`src/rtl/branch_predictor_pkg.sv`:
```
// Shared definitions for the branch predictor: branch funct3 encodings,
// 2-bit pattern-history counter constants and the saturating step function.
package branch_predictor_pkg;

  typedef enum logic [2:0] {
    F3_BEQ  = 3'b000,
    F3_BNE  = 3'b001,
    F3_BLT  = 3'b100,
    F3_BGE  = 3'b101,
    F3_BLTU = 3'b110,
    F3_BGEU = 3'b111
  } funct3_e;

  localparam int PHT_CNT_W = 2;
  typedef logic [PHT_CNT_W-1:0] pht_cnt_t;

  // Weakly not-taken start, strongly taken / strongly not-taken limits.
  localparam pht_cnt_t PHT_INIT = 2'b01;
  localparam pht_cnt_t PHT_MAX  = 2'b11;
  localparam pht_cnt_t PHT_MIN  = 2'b00;

  function automatic pht_cnt_t pht_step(input pht_cnt_t cnt, input logic taken);
    pht_cnt_t nxt;
    nxt = cnt;
    if (taken && cnt != PHT_MAX)
      nxt = cnt + pht_cnt_t'(1);
    else if (!taken && cnt != PHT_MIN)
      nxt = cnt - pht_cnt_t'(1);
    return nxt;
  endfunction

endpackage

```
`src/rtl/branch_predictor_sat_counter.sv`:
```
// One pattern-history-table entry: a 2-bit saturating up/down counter.
module branch_predictor_sat_counter
  import branch_predictor_pkg::*;
(
  input  logic     clk,
  input  logic     reset_n,
  input  logic     update,
  input  logic     taken,
  output pht_cnt_t count
);

  // NOTE: predictor state is reset (not left as X) so the first fetches
  // after reset predict deterministically; state uses non-blocking updates.
  always_ff @(posedge clk or negedge reset_n) begin
    if (!reset_n)
      count <= PHT_INIT;
    else if (update)
      count <= pht_step(count, taken);
  end

endmodule

```
`src/rtl/branch_predictor.sv`:
```
// Gshare/bimodal conditional-branch predictor: combinational fetch-time
// prediction, combinational EX-stage resolution, and registered training.
module branch_predictor
  import branch_predictor_pkg::*;
#(
  parameter int XLEN        = 32,
  parameter int PHT_ENTRIES = 64,
  parameter int GHR_WIDTH   = 6,
  parameter int CNT_WIDTH   = 32,
  localparam int IDX_W      = $clog2(PHT_ENTRIES)
) (
  input  logic                 clk,
  input  logic                 reset_n,
  input  logic                 if_branch,
  input  logic [XLEN-1:0]      if_pc,
  input  logic [XLEN-1:0]      if_imm,
  output logic                 branch_estimation,
  output logic [XLEN-1:0]      branch_target_predicted,
  input  logic                 branch,
  input  logic                 ex_stall,
  input  logic [2:0]           funct3,
  input  logic                 alu_zero,
  input  logic [XLEN-1:0]      ex_pc,
  input  logic [XLEN-1:0]      ex_imm,
  input  logic                 ex_estimation,
  input  logic [IDX_W-1:0]     ex_index,
  output logic [IDX_W-1:0]     if_index,
  output logic                 branch_taken,
  output logic [XLEN-1:0]      branch_target_actual,
  output logic                 branch_prediction_miss,
  output logic [CNT_WIDTH-1:0] branch_count,
  output logic [CNT_WIDTH-1:0] miss_count
);

  logic       res_valid;
  logic       taken;
  logic       update_en;
  logic [IDX_W-1:0] ghr_ext;
  pht_cnt_t   pht [PHT_ENTRIES];

  // Resolution decode; funct3 010/011 are not branches and never resolve.
  // NOTE: every always_comb output gets a default first so no path infers a latch.
  always_comb begin
    res_valid = 1'b0;
    taken     = 1'b0;
    if (branch) begin
      case (funct3)
        F3_BEQ, F3_BGE, F3_BGEU: begin
          res_valid = 1'b1;
          taken     = alu_zero;
        end
        F3_BNE, F3_BLT, F3_BLTU: begin
          res_valid = 1'b1;
          taken     = ~alu_zero;
        end
        default: ;
      endcase
    end
  end

  assign branch_taken           = taken;
  assign branch_target_actual   = !res_valid ? '0 :
                                  taken      ? ex_pc + ex_imm : ex_pc + XLEN'(4);
  assign branch_prediction_miss = res_valid & (ex_estimation != taken);
  assign update_en              = res_valid & ~ex_stall;

  // History is committed only at resolution, so it is never speculative.
  if (GHR_WIDTH == 0) begin : g_bimodal
    assign ghr_ext = '0;
  end else begin : g_gshare
    logic [GHR_WIDTH-1:0] ghr;
    always_ff @(posedge clk or negedge reset_n) begin
      if (!reset_n)
        ghr <= '0;
      else if (update_en)
        ghr <= GHR_WIDTH'({ghr, taken});
    end
    assign ghr_ext = IDX_W'(ghr);
  end

  for (genvar i = 0; i < PHT_ENTRIES; i++) begin : g_pht
    branch_predictor_sat_counter u_cnt (
      .clk     (clk),
      .reset_n (reset_n),
      .update  (update_en && (ex_index == IDX_W'(i))),
      .taken   (taken),
      .count   (pht[i])
    );
  end

  // Fetch reads the registered entry, so a same-cycle update is not bypassed.
  assign if_index                = if_pc[IDX_W+1:2] ^ ghr_ext;
  assign branch_estimation       = if_branch & pht[if_index][PHT_CNT_W-1];
  assign branch_target_predicted = branch_estimation ? if_pc + if_imm : if_pc + XLEN'(4);

  always_ff @(posedge clk or negedge reset_n) begin
    if (!reset_n) begin
      branch_count <= '0;
      miss_count   <= '0;
    end else if (update_en) begin
      if (branch_count != '1)
        branch_count <= branch_count + CNT_WIDTH'(1);
      if (branch_prediction_miss && miss_count != '1)
        miss_count <= miss_count + CNT_WIDTH'(1);
    end
  end

endmodule

```
`config.mk`:
```
export PLATFORM = asap7
export DESIGN_NAME = branch_predictor
export DESIGN_NICKNAME = d
export VERILOG_FILES = /design/src/rtl/branch_predictor_pkg.sv /design/src/rtl/branch_predictor_sat_counter.sv /design/src/rtl/branch_predictor.sv
export SDC_FILE = /design/constraint.sdc
export NUM_CORES = 1
export LEC_CHECK = 0
export ABC_AREA = 1
export BUFFER_PORTS_ARGS = -buffer_cell BUFx2_ASAP7_75t_R
export CORE_ASPECT_RATIO = 0.6
export CORE_MARGIN = 0.5
export CORE_UTILIZATION = 51
export CORNER = TC
export DETAILED_ROUTE_END_ITERATION = 7
export PLACE_DENSITY_LB_ADDON = 0.3
export SYNTH_ARGS = -nofsm -noshare
export SYNTH_HDL_FRONTEND = slang
export SYNTH_HIERARCHICAL = 1
export SYNTH_MINIMUM_KEEP_SIZE = 0
export SYNTH_SLANG_ARGS = --single-unit
export TNS_END_PERCENT = 5
```
`constraint.sdc`:
```
# times in ps, capacitances in fF
create_clock -name clk -period 1360 [get_ports clk]
set_clock_uncertainty 5 [all_clocks]
set_input_delay 272 -clock clk [delete_from_list [all_inputs] [get_ports clk]]
set_output_delay 272 -clock clk [all_outputs]
set_load 1 [all_outputs]
```
==> results of run 1 <==
==> power by group through the flow <==
stage,registers (mW),logic [mW],clock network (mW)
final,0.160,0.248,0.178
after global placement,0.163,0.246,0
after floorplan,0.160,0.205,0
after detailed placement,0.163,0.247,0
after global routing,0.161,0.260,0.185
after CTS,0.160,0.248,0.180
==> per-layer routing <==
metal | routed length, microns | global-route usage
M4 | 998 | 0.0441
M6 | 0 | 0
M5 | 200 | 0.0248
M2 | 3250 | 0.348
M3 | 2900 | 0.191
M7 | 0 | 0
==> worst register-to-register path, stage by stage, from the launching register on <==
cell,delay [ps]
DFFASRHQNx1,69
INVx2,22
AND4x1,33
AND3x1,50
NAND2x1,29
NOR2x1,22
NAND2x1,22
NOR2x1,23
AO21x2,80
BUFx3,89
NAND2x1,33
OAI21x1,13
==> stage by stage <==
stage / power [mW] / setup slack (ps) / instance area, sq um / cells
detailed placement: 0.410 / 336 / 369 / 3540
finish: 0.586 / 294 / 378 / 3572
global placement: 0.409 / 337 / 369 / 3540
global route: 0.607 / 292 / 378 / 3572
CTS: 0.588 / 335 / 378 / 3572
floorplan: 0.365 / 215 / 350 / 3142
==> cell type report <==
class / instances / share of cell area
Timing Repair Buffer: 289 / 0.0568
Tap cell: 186 / 0.0143
Multi-Input combinational cell: 2122 / 0.608
Clock inverter: 14 / 0.00936
Inverter: 547 / 0.0761
Tie cell: 198 / 0.0229
Clock buffer: 18 / 0.0145
Sequential cell: 198 / 0.198
==> flip-flops by register name, summed over array words and instances, names as in the netlist <==
name and cells:
miss_count 32, g_pht.u_cnt/count 128, g_gshare.ghr 6, branch_count 32
==> Yosys cell counts, drive strengths merged <==
cell,number
AND2,169
AND3,61
AND4,21
AND5,7
AO21,109
AOI21,379
AOI211,3
AOI22,1
AOI221,3
BUF,77
DFFASRHQN,198
FA,2
INV,547
MAJ,3
NAND2,337
NAND3,15
NOR2,448
NOR3,8
OA21,37
OA211,3
OAI21,281
OR2,4
OR3,27
OR4,14
OR5,3
TIEHI,65
XNOR2,36
XOR2,151
==> worst max path at each step <==
stage / slack, ps / depth (start not counted) / from / end
2_1_floorplan: 215 / 10 / funct3[1] / branch_target_actual[27]
3_3_place_gp: 337 / 14 / if_pc[3] / branch_target_predicted[8]
3_5_place_dp: 336 / 14 / if_pc[3] / branch_target_predicted[9]
4_1_cts: 335 / 14 / if_pc[3] / branch_target_predicted[9]
5_1_grt: 292 / 14 / if_pc[3] / branch_target_predicted[7]
6_report: 294 / 14 / if_pc[3] / branch_target_predicted[8]
==> logic make-up after synthesis <==
group | after synthesis | share of synthesized area
xor gates and xnor gates | 187 | 0.0873
DFF | 198 | 0.218
buffers and inverters | 624 | 0.104
AOI/OAI and AO/OA | 816 | 0.267
adders and majority gates | 5 | 0.00233
other | 65 | 0.00827
and+or+nand+nor | 1114 | 0.312
==> flow_metrics.py, run 1 <==
metrics = {
    "critical_path": {
        "worst_path_most_repeated_cell": "AOI21x1",
        "required_ps": 1083,
        "reg2reg_depth": 11,
        "crit_family": "buffers and inverters",
        "cp-start-kind": "input pin",
        "arrival_ps": 789,
        "crit_type": "input pin to output pin",
        "path_cells": "BUFx2, XNOR2x2, INVx4, AOI21x1, INVx1, AOI21x1, OAI21x1, AOI21x1, OAI21x1, AOI21x1, BUFx6f, NAND2x2, NAND2x2, BUFx2",
        "crit_slowest_cell": "XNOR2x2",
        "crit_buf_inv": 5,
        "r2r_start": "miss_count[4]",
        "rrSetupSlack_ps": 839,
        "cpPeakStageDelay_ps": 83,
        "crit_path_max_fanout": 33,
        "r2r_end": "miss_count[2]",
        "endpoint_kind": "output pin",
    },
    "logic_synthesis": {
        "ys_seq_area_frac": 0.218,
        "synth_area_sq_um": 344,
        "synth_cell_types": 38,
        "avgSynthCellArea_sq_um": 0.114,
        "netlist.area_leader.share": 0.218,
        "synth_area_leader_cell": "DFFASRHQNx1",
        "synth-seq-cells": 198,
        "yosys-top-cells-area": "DFFASRHQNx1, AOI21x1, NOR2x1",
        "syn_inst": 3009,
        "synth_warnings": 96,
    },
    "sta": {
        "drv_slew": 74,
        "setup_viol": 0,
        "hold_viol_final": 0,
        "setup_tns_ps": 0,
        "worstMarginPinSlew_ps": 345,
        "whs_ps": 51.8,
        "max_freq_ghz": 0.938,
        "slew_headroom": -0.0772,
        "period_share": 0.784,
        "fin_crit_ps": 1066,
        "rsz0062_at_grt": "no",
    },
    "global_routing": {
        "grt_pass1_wl_mm": 11.5,
        "gr-usage-all-layers": 0.122,
        "grt_pass1_vias": 22300,
        "gr-total-overflow": 0,
        "grt_max_degree": 104,
    },
    "pwr": {
        "leakagePower_nw": 297,
        "switchingPower_mw": 0.261,
        "p_sw_frac": 0.445,
        "powerDensity_nw_per_um2": 1550,
        "vdd_drop_max_mv": 0.833,
        "p_seq_frac": 0.273,
        "combPwrFrac": 0.424,
        "clockPowerShare": 0.303,
        "power.internal_mw": 0.325,
    },
    "finish": {
        "nFillCells": 3786,
        "nets": 3519,
        "seqCellArea_sq_um": 75.1,
        "drive_gt1_frac": 0.292,
        "mostFrequentLayoutCell": "INVx1",
        "syn2layout_area_growth_pct": 10.1,
        "multiInputGateArea_sq_um": 230,
        "antennaDiodeCount": 0,
        "finish.utilization": 0.567,
        "mostFrequentLayoutCells": "INVx1, NOR2x1, AOI21x1, OAI21x1, BUFx2",
    },
    "min_path": {
        "hold-path-cell-count": 1,
        "min_to": "miss_count[31]",
        "min_from": "miss_count[31]",
        "hold_path.class": "flip-flop to flip-flop",
    },
    "routing": {
        "drtIter0Drc": 437,
        "vias_per_cell": 7.21,
        "wire_per_inst_microns": 2.06,
        "first_pass_iters": 4,
        "totalWireLength_mm": 7.36,
        "antenna_left": 0,
        "drc": 0,
        "num_vias": 25700,
    },
    "placed_design": {
        "dpl.hpwl_mm": 6.03,
        "port_buffers": 280,
        "gp_congestion": 0.640,
    },
    "clocking": {
        "cts-root-buf": "BUFx8",
        "clockBufferDepth": 2,
        "cts_tree": "built",
        "postCtsHoldBufs": 0,
        "clk_pin_slew_ps": 16,
        "numCtsBuffers": 17,
        "ctsResizeCount": 0,
        "cts_setup_buffers": 0,
        "clkSinkCount": 198,
        "h-tree-depth": 4,
        "clock_latency_ps": 89,
    },
    "floorplan": {
        "die_w_microns": 34.5,
        "die_h_microns": 21.1,
        "ios": 281,
        "coreArea_sq_um": 668,
        "placement_rows": 74,
        "start_util": 0.515,
        "fp.dieArea_sq_um": 729,
    },
    "run": {
        "maxCapViolations": 0,
    },
    "outcome": {
        "failed_checks": "max-slew violations",
        "outcome": "complete, but fails checks",
    },
}
Note: power is estimated with default switching activity, not from simulation.
==> run 2: changes to the inputs <==
Settings changed: ABC_AREA 1 to 0.
Clock period 1360 ps to 920 ps, I/O delays scaled along.
==> run 2 against run 1 <==
  * The flow now finishes without violations
  * Flip-flop and latch count unchanged
  * Via count shrank 15%
  * Clock-buffer cell count is 4 higher
  * Clock power increased by 49%
  * Combinational power up 27%
  * Synthesized area is 19% lower
  * Critical path depth is the same
  * Power rose by 33%
  * Critical path type unchanged
  * Critical endpoint is now branch_target_predicted[28]
  * Largest cell class unchanged
  * Largest power group unchanged
==> flow_metrics.py, run 2 <==
metrics = {
    "min_path": {
        "hold-path-cell-count": 1,
        "min_to": "miss_count[31]",
        "hold_path.class": "flip-flop to flip-flop",
        "min_from": "miss_count[31]",
    },
    "clocking": {
        "numCtsBuffers": 17,
        "cts-root-buf": "BUFx8",
        "ctsResizeCount": 0,
        "clock_latency_ps": 83,
        "clk_pin_slew_ps": 14,
        "cts_tree": "built",
        "clockBufferDepth": 2,
        "clkSinkCount": 198,
        "postCtsHoldBufs": 0,
        "h-tree-depth": 4,
        "cts_setup_buffers": 0,
    },
    "routing": {
        "wire_per_inst_microns": 2.29,
        "antenna_left": 0,
        "vias_per_cell": 7.96,
        "drtIter0Drc": 666,
        "drc": 0,
        "totalWireLength_mm": 6.32,
        "num_vias": 22000,
        "first_pass_iters": 4,
    },
    "pwr": {
        "powerDensity_nw_per_um2": 2490,
        "leakagePower_nw": 285,
        "total_power_mw": 0.777,
        "vdd_drop_max_mv": 1.29,
    },
    "global_routing": {
        "grt_max_degree": 149,
        "grt_pass1_wl_mm": 9.73,
        "grt_pass1_vias": 19800,
        "gr-usage-all-layers": 0.125,
        "gr-total-overflow": 0,
    },
    "critical_path": {
        "r2r_start": "miss_count[1]",
        "worst_path_most_repeated_cell": "BUFx2",
        "endpoint_kind": "output pin",
        "crit_type": "input pin to output pin",
        "crit_family": "buffers and inverters",
        "crit_slowest_cell": "XOR2x2",
        "crit_path_max_fanout": 30,
        "cpPeakStageDelay_ps": 76,
        "crit_buf_inv": 4,
        "rrSetupSlack_ps": 409,
        "r2r_end": "miss_count[18]",
        "reg2reg_depth": 9,
        "arrival_ps": 695,
        "required_ps": 731,
        "cp-start-kind": "input pin",
        "path_cells": "BUFx2, XOR2x2, INVx3, AND2x2, OR3x1, OA211x2, AO21x1, AO22x1, OAI21x1, BUFx3, AND5x1, AOI21x1, XNOR2x1, BUFx2",
    },
    "finish": {
        "finish.utilization": 0.584,
        "antennaDiodeCount": 0,
        "drive_gt1_frac": 0.471,
        "largest_registers": "g_pht.u_cnt/count: 128 flops, branch_count: 32 flops, miss_count: 32 flops",
        "fin_cells": 2763,
        "largest_reg_flops": 128,
        "fin_area_sq_um": 313,
        "multiInputGateArea_sq_um": 176,
        "syn2layout_area_growth_pct": 12.7,
        "nFillCells": 2834,
        "top_register": "g_pht.u_cnt/count",
        "mostFrequentLayoutCell": "AO21x1",
        "seqCellArea_sq_um": 75.1,
        "mostFrequentLayoutCells": "AO21x1, BUFx2, INVx1, AND2x2",
        "nets": 2730,
    },
    "logic_synthesis": {
        "ys_seq_area_frac": 0.271,
        "synth_area_leader_cell": "DFFASRHQNx1",
        "yosys-top-cells-area": "DFFASRHQNx1, AO21x1, XOR2x2",
        "yosysMostFrequentCell": "AO21x1",
        "syn_inst": 2218,
        "synth-seq-cells": 198,
        "netlist.area_leader.share": 0.271,
        "avgSynthCellArea_sq_um": 0.125,
        "synth_common_cells": "AO21x1, INVx1, AND2x2",
        "synth_area_sq_um": 277,
        "async_flop_share": 1.00,
        "synthFlopType": "DFFASRHQNx1",
        "synth_cell_types": 48,
        "synth_warnings": 96,
    },
    "sta": {
        "max_freq_ghz": 1.13,
        "worstMarginPinSlew_ps": 201,
        "whs_ps": 53.8,
        "fin_crit_ps": 884,
        "fin_ws_ps": 36.3,
        "rsz0062_at_grt": "no",
        "hold_viol_final": 0,
        "period_share": 0.961,
        "slew_headroom": 0.372,
        "setup_viol": 0,
        "setup_tns_ps": 0,
        "drv_slew": 0,
    },
    "placed_design": {
        "place_ws_ps": 48.1,
        "place_area_sq_um": 304,
        "gp_congestion": 0.599,
        "dpl.hpwl_mm": 4.85,
        "dp.cells": 2730,
        "port_buffers": 280,
    },
    "floorplan": {
        "coreArea_sq_um": 535,
        "die_h_microns": 19.1,
        "ios": 281,
        "die_w_microns": 31.1,
        "start_util": 0.519,
        "placement_rows": 66,
        "fp.dieArea_sq_um": 593,
    },
    "run": {
        "maxCapViolations": 0,
    },
    "outcome": {
        "outcome": "finished clean",
    },
}
-- run 2: cell count changes in the layout (fill, tap and decap cells not counted), sizes merged, moves of 49 or more --
cell / before / now
AND2: 169 / 299
MAJ: 3 / 52
NOR2: 448 / 19
NAND2: 337 / 44
AO221: 0 / 82
OA21: 37 / 103
OAI21: 281 / 25
AO21: 109 / 304
INV: 552 / 308
AOI21: 379 / 16
XNOR2: 36 / 93
AND3: 61 / 152
-- run 2: worst reg2reg max path, stage delays in order, from the launching register on --
cell         delay (ps)
DFFASRHQNx1          75
OR4x1                52
OR5x1                70
OR5x1                65
OA21x2               30
NAND2x1              49
OR5x1                62
OR3x1                32
NOR2x1               14
XNOR2x2              31
-- run 2: worst max-delay path by stage --
stage / from / cells after the start / endpoint
2_1_floorplan: alu_zero / 8 / branch_target_actual[13]
3_3_place_gp: if_pc[2] / 14 / branch_target_predicted[28]
3_5_place_dp: if_pc[2] / 14 / branch_target_predicted[28]
4_1_cts: if_pc[2] / 14 / branch_target_predicted[28]
5_1_grt: if_pc[2] / 14 / branch_target_predicted[28]
6_report: if_pc[2] / 14 / branch_target_predicted[28]
-- run 2: routing by layer --
metal,GRT usage,vias to the layer above,wire length [microns]
M1,-,8073,-
M2,0.321,12100,2460
M3,0.240,1562,2930
M4,0.0312,231,756
M5,0.0227,2,169
M6,0,0,0
M7,0,-,0
-- run 2: power breakdown --
group / total (mW) / internal (mW) / leakage (nW) / switching [mW]
Clock: 0.265 / 0.149 / 11.2 / 0.116
Combinational: 0.315 / 0.161 / 243 / 0.153
Sequential: 0.197 / 0.179 / 30.3 / 0.0178
Total: 0.777 / 0.490 / 285 / 0.287
-- run 2: cell families after synthesis --
| group | Yosys count | share of synthesized area |
|---|---|---|
| adder cells (fa/ha/maj) | 54 | 0.0261 |
| buffers and inverters | 380 | 0.0858 |
| XOR/XNOR | 224 | 0.130 |
| other | 65 | 0.0102 |
| AND/OR/NAND/NOR | 669 | 0.230 |
| AO/OA/AOI/OAI | 628 | 0.247 |
| flip-flops | 198 | 0.271 |
-- run 2: area by class of cell --
| cell class | count | area share |
|---|---|---|
| multi-input cells | 1575 | 0.562 |
| flip-flops and latches | 198 | 0.240 |
| repair buffers | 291 | 0.0703 |
| inverters | 303 | 0.0576 |
| tie cells | 198 | 0.0277 |
| clock buffers | 22 | 0.0197 |
| well taps | 166 | 0.0155 |
| clock inverters | 10 | 0.00690 |
==> run 3: changes to the inputs <==
Settings changed: ABC_AREA 0 to 1, GPL_TIMING_DRIVEN from default to 0.
==> run 3 against run 2 <==
  * Clock-buffer cell count shrank 4
  * First-iteration DRC count is 45% lower
  * Critical path type unchanged
  * Cell count increased by 31%
  * Power is 14% higher
  * Maximum frequency grew 2.5%
  * Core utilization shrank 0.72 points
  * Clock power about the same
  * Final area up 23%
  * Via count is 17% higher
==> flow_metrics.py, run 3 (synthesis gave the netlist of run 1 again) <==
metrics = {
    "outcome": {
        "outcome": "finished clean",
    },
    "clocking": {
        "clk_pin_slew_ps": 17,
        "clock_latency_ps": 87,
        "clockBufferDepth": 2,
        "cts_setup_buffers": 0,
        "numCtsBuffers": 17,
        "cts_tree": "built",
        "clkSinkCount": 198,
        "ctsResizeCount": 0,
        "cts-root-buf": "BUFx8",
        "h-tree-depth": 4,
        "postCtsHoldBufs": 0,
    },
    "sta": {
        "hold_viol_final": 0,
        "period_share": 0.937,
        "setup_viol": 0,
        "rsz0062_at_grt": "no",
        "slew_headroom": 0.308,
        "drv_slew": 0,
        "fin_ws_ps": 57.7,
        "fin_crit_ps": 862,
        "worstMarginPinSlew_ps": 222,
        "max_freq_ghz": 1.16,
    },
    "floorplan": {
        "placement_rows": 74,
        "coreArea_sq_um": 668,
        "fp.dieArea_sq_um": 729,
        "die_h_microns": 21.1,
        "start_util": 0.515,
        "die_w_microns": 34.5,
        "ios": 281,
    },
    "placed_design": {
        "place_ws_ps": 89.4,
        "dpl.hpwl_mm": 6.32,
        "dp.cells": 3595,
        "port_buffers": 262,
        "place_area_sq_um": 376,
        "gp_congestion": 0.627,
    },
    "min_path": {
        "min_from": "miss_count[31]",
        "min_to": "miss_count[31]",
        "hold_path.class": "flip-flop to flip-flop",
        "hold-path-cell-count": 1,
    },
    "critical_path": {
        "cp-start-kind": "input pin",
        "crit_path_max_fanout": 62,
        "r2r_start": "miss_count[0]",
        "crit_buf_inv": 10,
        "crit_slowest_cell": "BUFx6f",
        "reg2reg_depth": 12,
        "cpPeakStageDelay_ps": 48,
        "crit_family": "buffers and inverters",
        "crit_type": "input pin to output pin",
        "arrival_ps": 673,
        "r2r_end": "miss_count[0]",
        "path_cells": "BUFx2, INVx1, OA21x2, BUFx3, INVx2, AO21x1, NOR2x1, BUFx2, BUFx6f, BUFx24, BUFx24, BUFx24, OAI21x1, AOI21x1, BUFx2",
        "rrSetupSlack_ps": 506,
        "endpoint_kind": "output pin",
        "required_ps": 731,
    },
    "routing": {
        "wire_per_inst_microns": 2.09,
        "first_pass_iters": 4,
        "vias_per_cell": 7.11,
        "drtIter0Drc": 368,
        "antenna_left": 0,
        "drc": 0,
        "totalWireLength_mm": 7.59,
        "num_vias": 25800,
    },
    "finish": {
        "fin_area_sq_um": 385,
        "largest_reg_flops": 128,
        "largest_registers": "g_pht.u_cnt/count: 128 flops, branch_count: 32 flops, miss_count: 32 flops",
        "syn2layout_area_growth_pct": 12.1,
        "nets": 3574,
        "top_register": "g_pht.u_cnt/count",
        "antennaDiodeCount": 0,
        "drive_gt1_frac": 0.303,
        "mostFrequentLayoutCells": "INVx1, NOR2x1, AOI21x1, BUFx2, OAI21x1",
        "fin_cells": 3627,
        "nFillCells": 3762,
        "mostFrequentLayoutCell": "INVx1",
    },
    "global_routing": {
        "grt_pass1_vias": 22700,
        "gr-total-overflow": 0,
        "grt_pass1_wl_mm": 11.7,
        "gr-usage-all-layers": 0.126,
        "grt_max_degree": 80,
    },
    "pwr": {
        "powerDensity_nw_per_um2": 2290,
        "vdd_drop_max_mv": 1.19,
        "leakagePower_nw": 309,
    },
    "run": {
        "maxCapViolations": 0,
    },
}
[run 3: worst max-delay path by stage]
stage / endpoint / startpoint / cells after the start
4_1_cts: branch_target_actual[27] / funct3[1] / 15
6_report: branch_target_actual[27] / funct3[1] / 15
3_3_place_gp: branch_target_actual[27] / funct3[1] / 12
3_5_place_dp: branch_target_actual[27] / funct3[1] / 15
5_1_grt: branch_target_actual[27] / funct3[1] / 15
2_1_floorplan: branch_target_actual[27] / funct3[1] / 10
[run 3: area by class of cell]
type / count / area [sq um] / area share
Sequential cell: 198 / 75.1 / 0.195
Clock buffer: 18 / 5.51 / 0.0143
Multi-Input combinational cell: 2122 / 230 / 0.597
Buffer: 77 / 7.16 / 0.0186
Inverter: 547 / 28.8 / 0.0747
Clock inverter: 14 / 3.38 / 0.00878
Timing Repair Buffer: 267 / 21.4 / 0.0555
Tap cell: 186 / 5.42 / 0.0141
Tie cell: 198 / 8.66 / 0.0225
[run 3: where the power goes]
group	internal, mW	switching, mW
Combinational	0.153	0.229
Clock	0.140	0.125
Sequential	0.198	0.0383
[run 3: stage by stage]
step                      hold WS (ps)  TNS, ps   util  total power [mW]
after floorplan                   48.6        0      -             0.538
final                             49.5        0  0.577             0.883
after global placement            49.9     -367  0.560             0.619
after detailed placement          50.3        0  0.564             0.621
after CTS                         49.9        0  0.577             0.887
after global routing              52.8        0  0.577             0.915
[run 3: layer usage]
metal  part of all wire  wire length [microns]  global-route usage  up-vias
M4                 0.14                   1030              0.0495      285
M5                0.031                    236              0.0287        0
M1                    -                      -                   -    10000
M6                    0                      0                   0        0
M2                 0.44                   3320               0.351    13900
M7                    0                      0                   0        -
M3                 0.40                   3000               0.199     1593
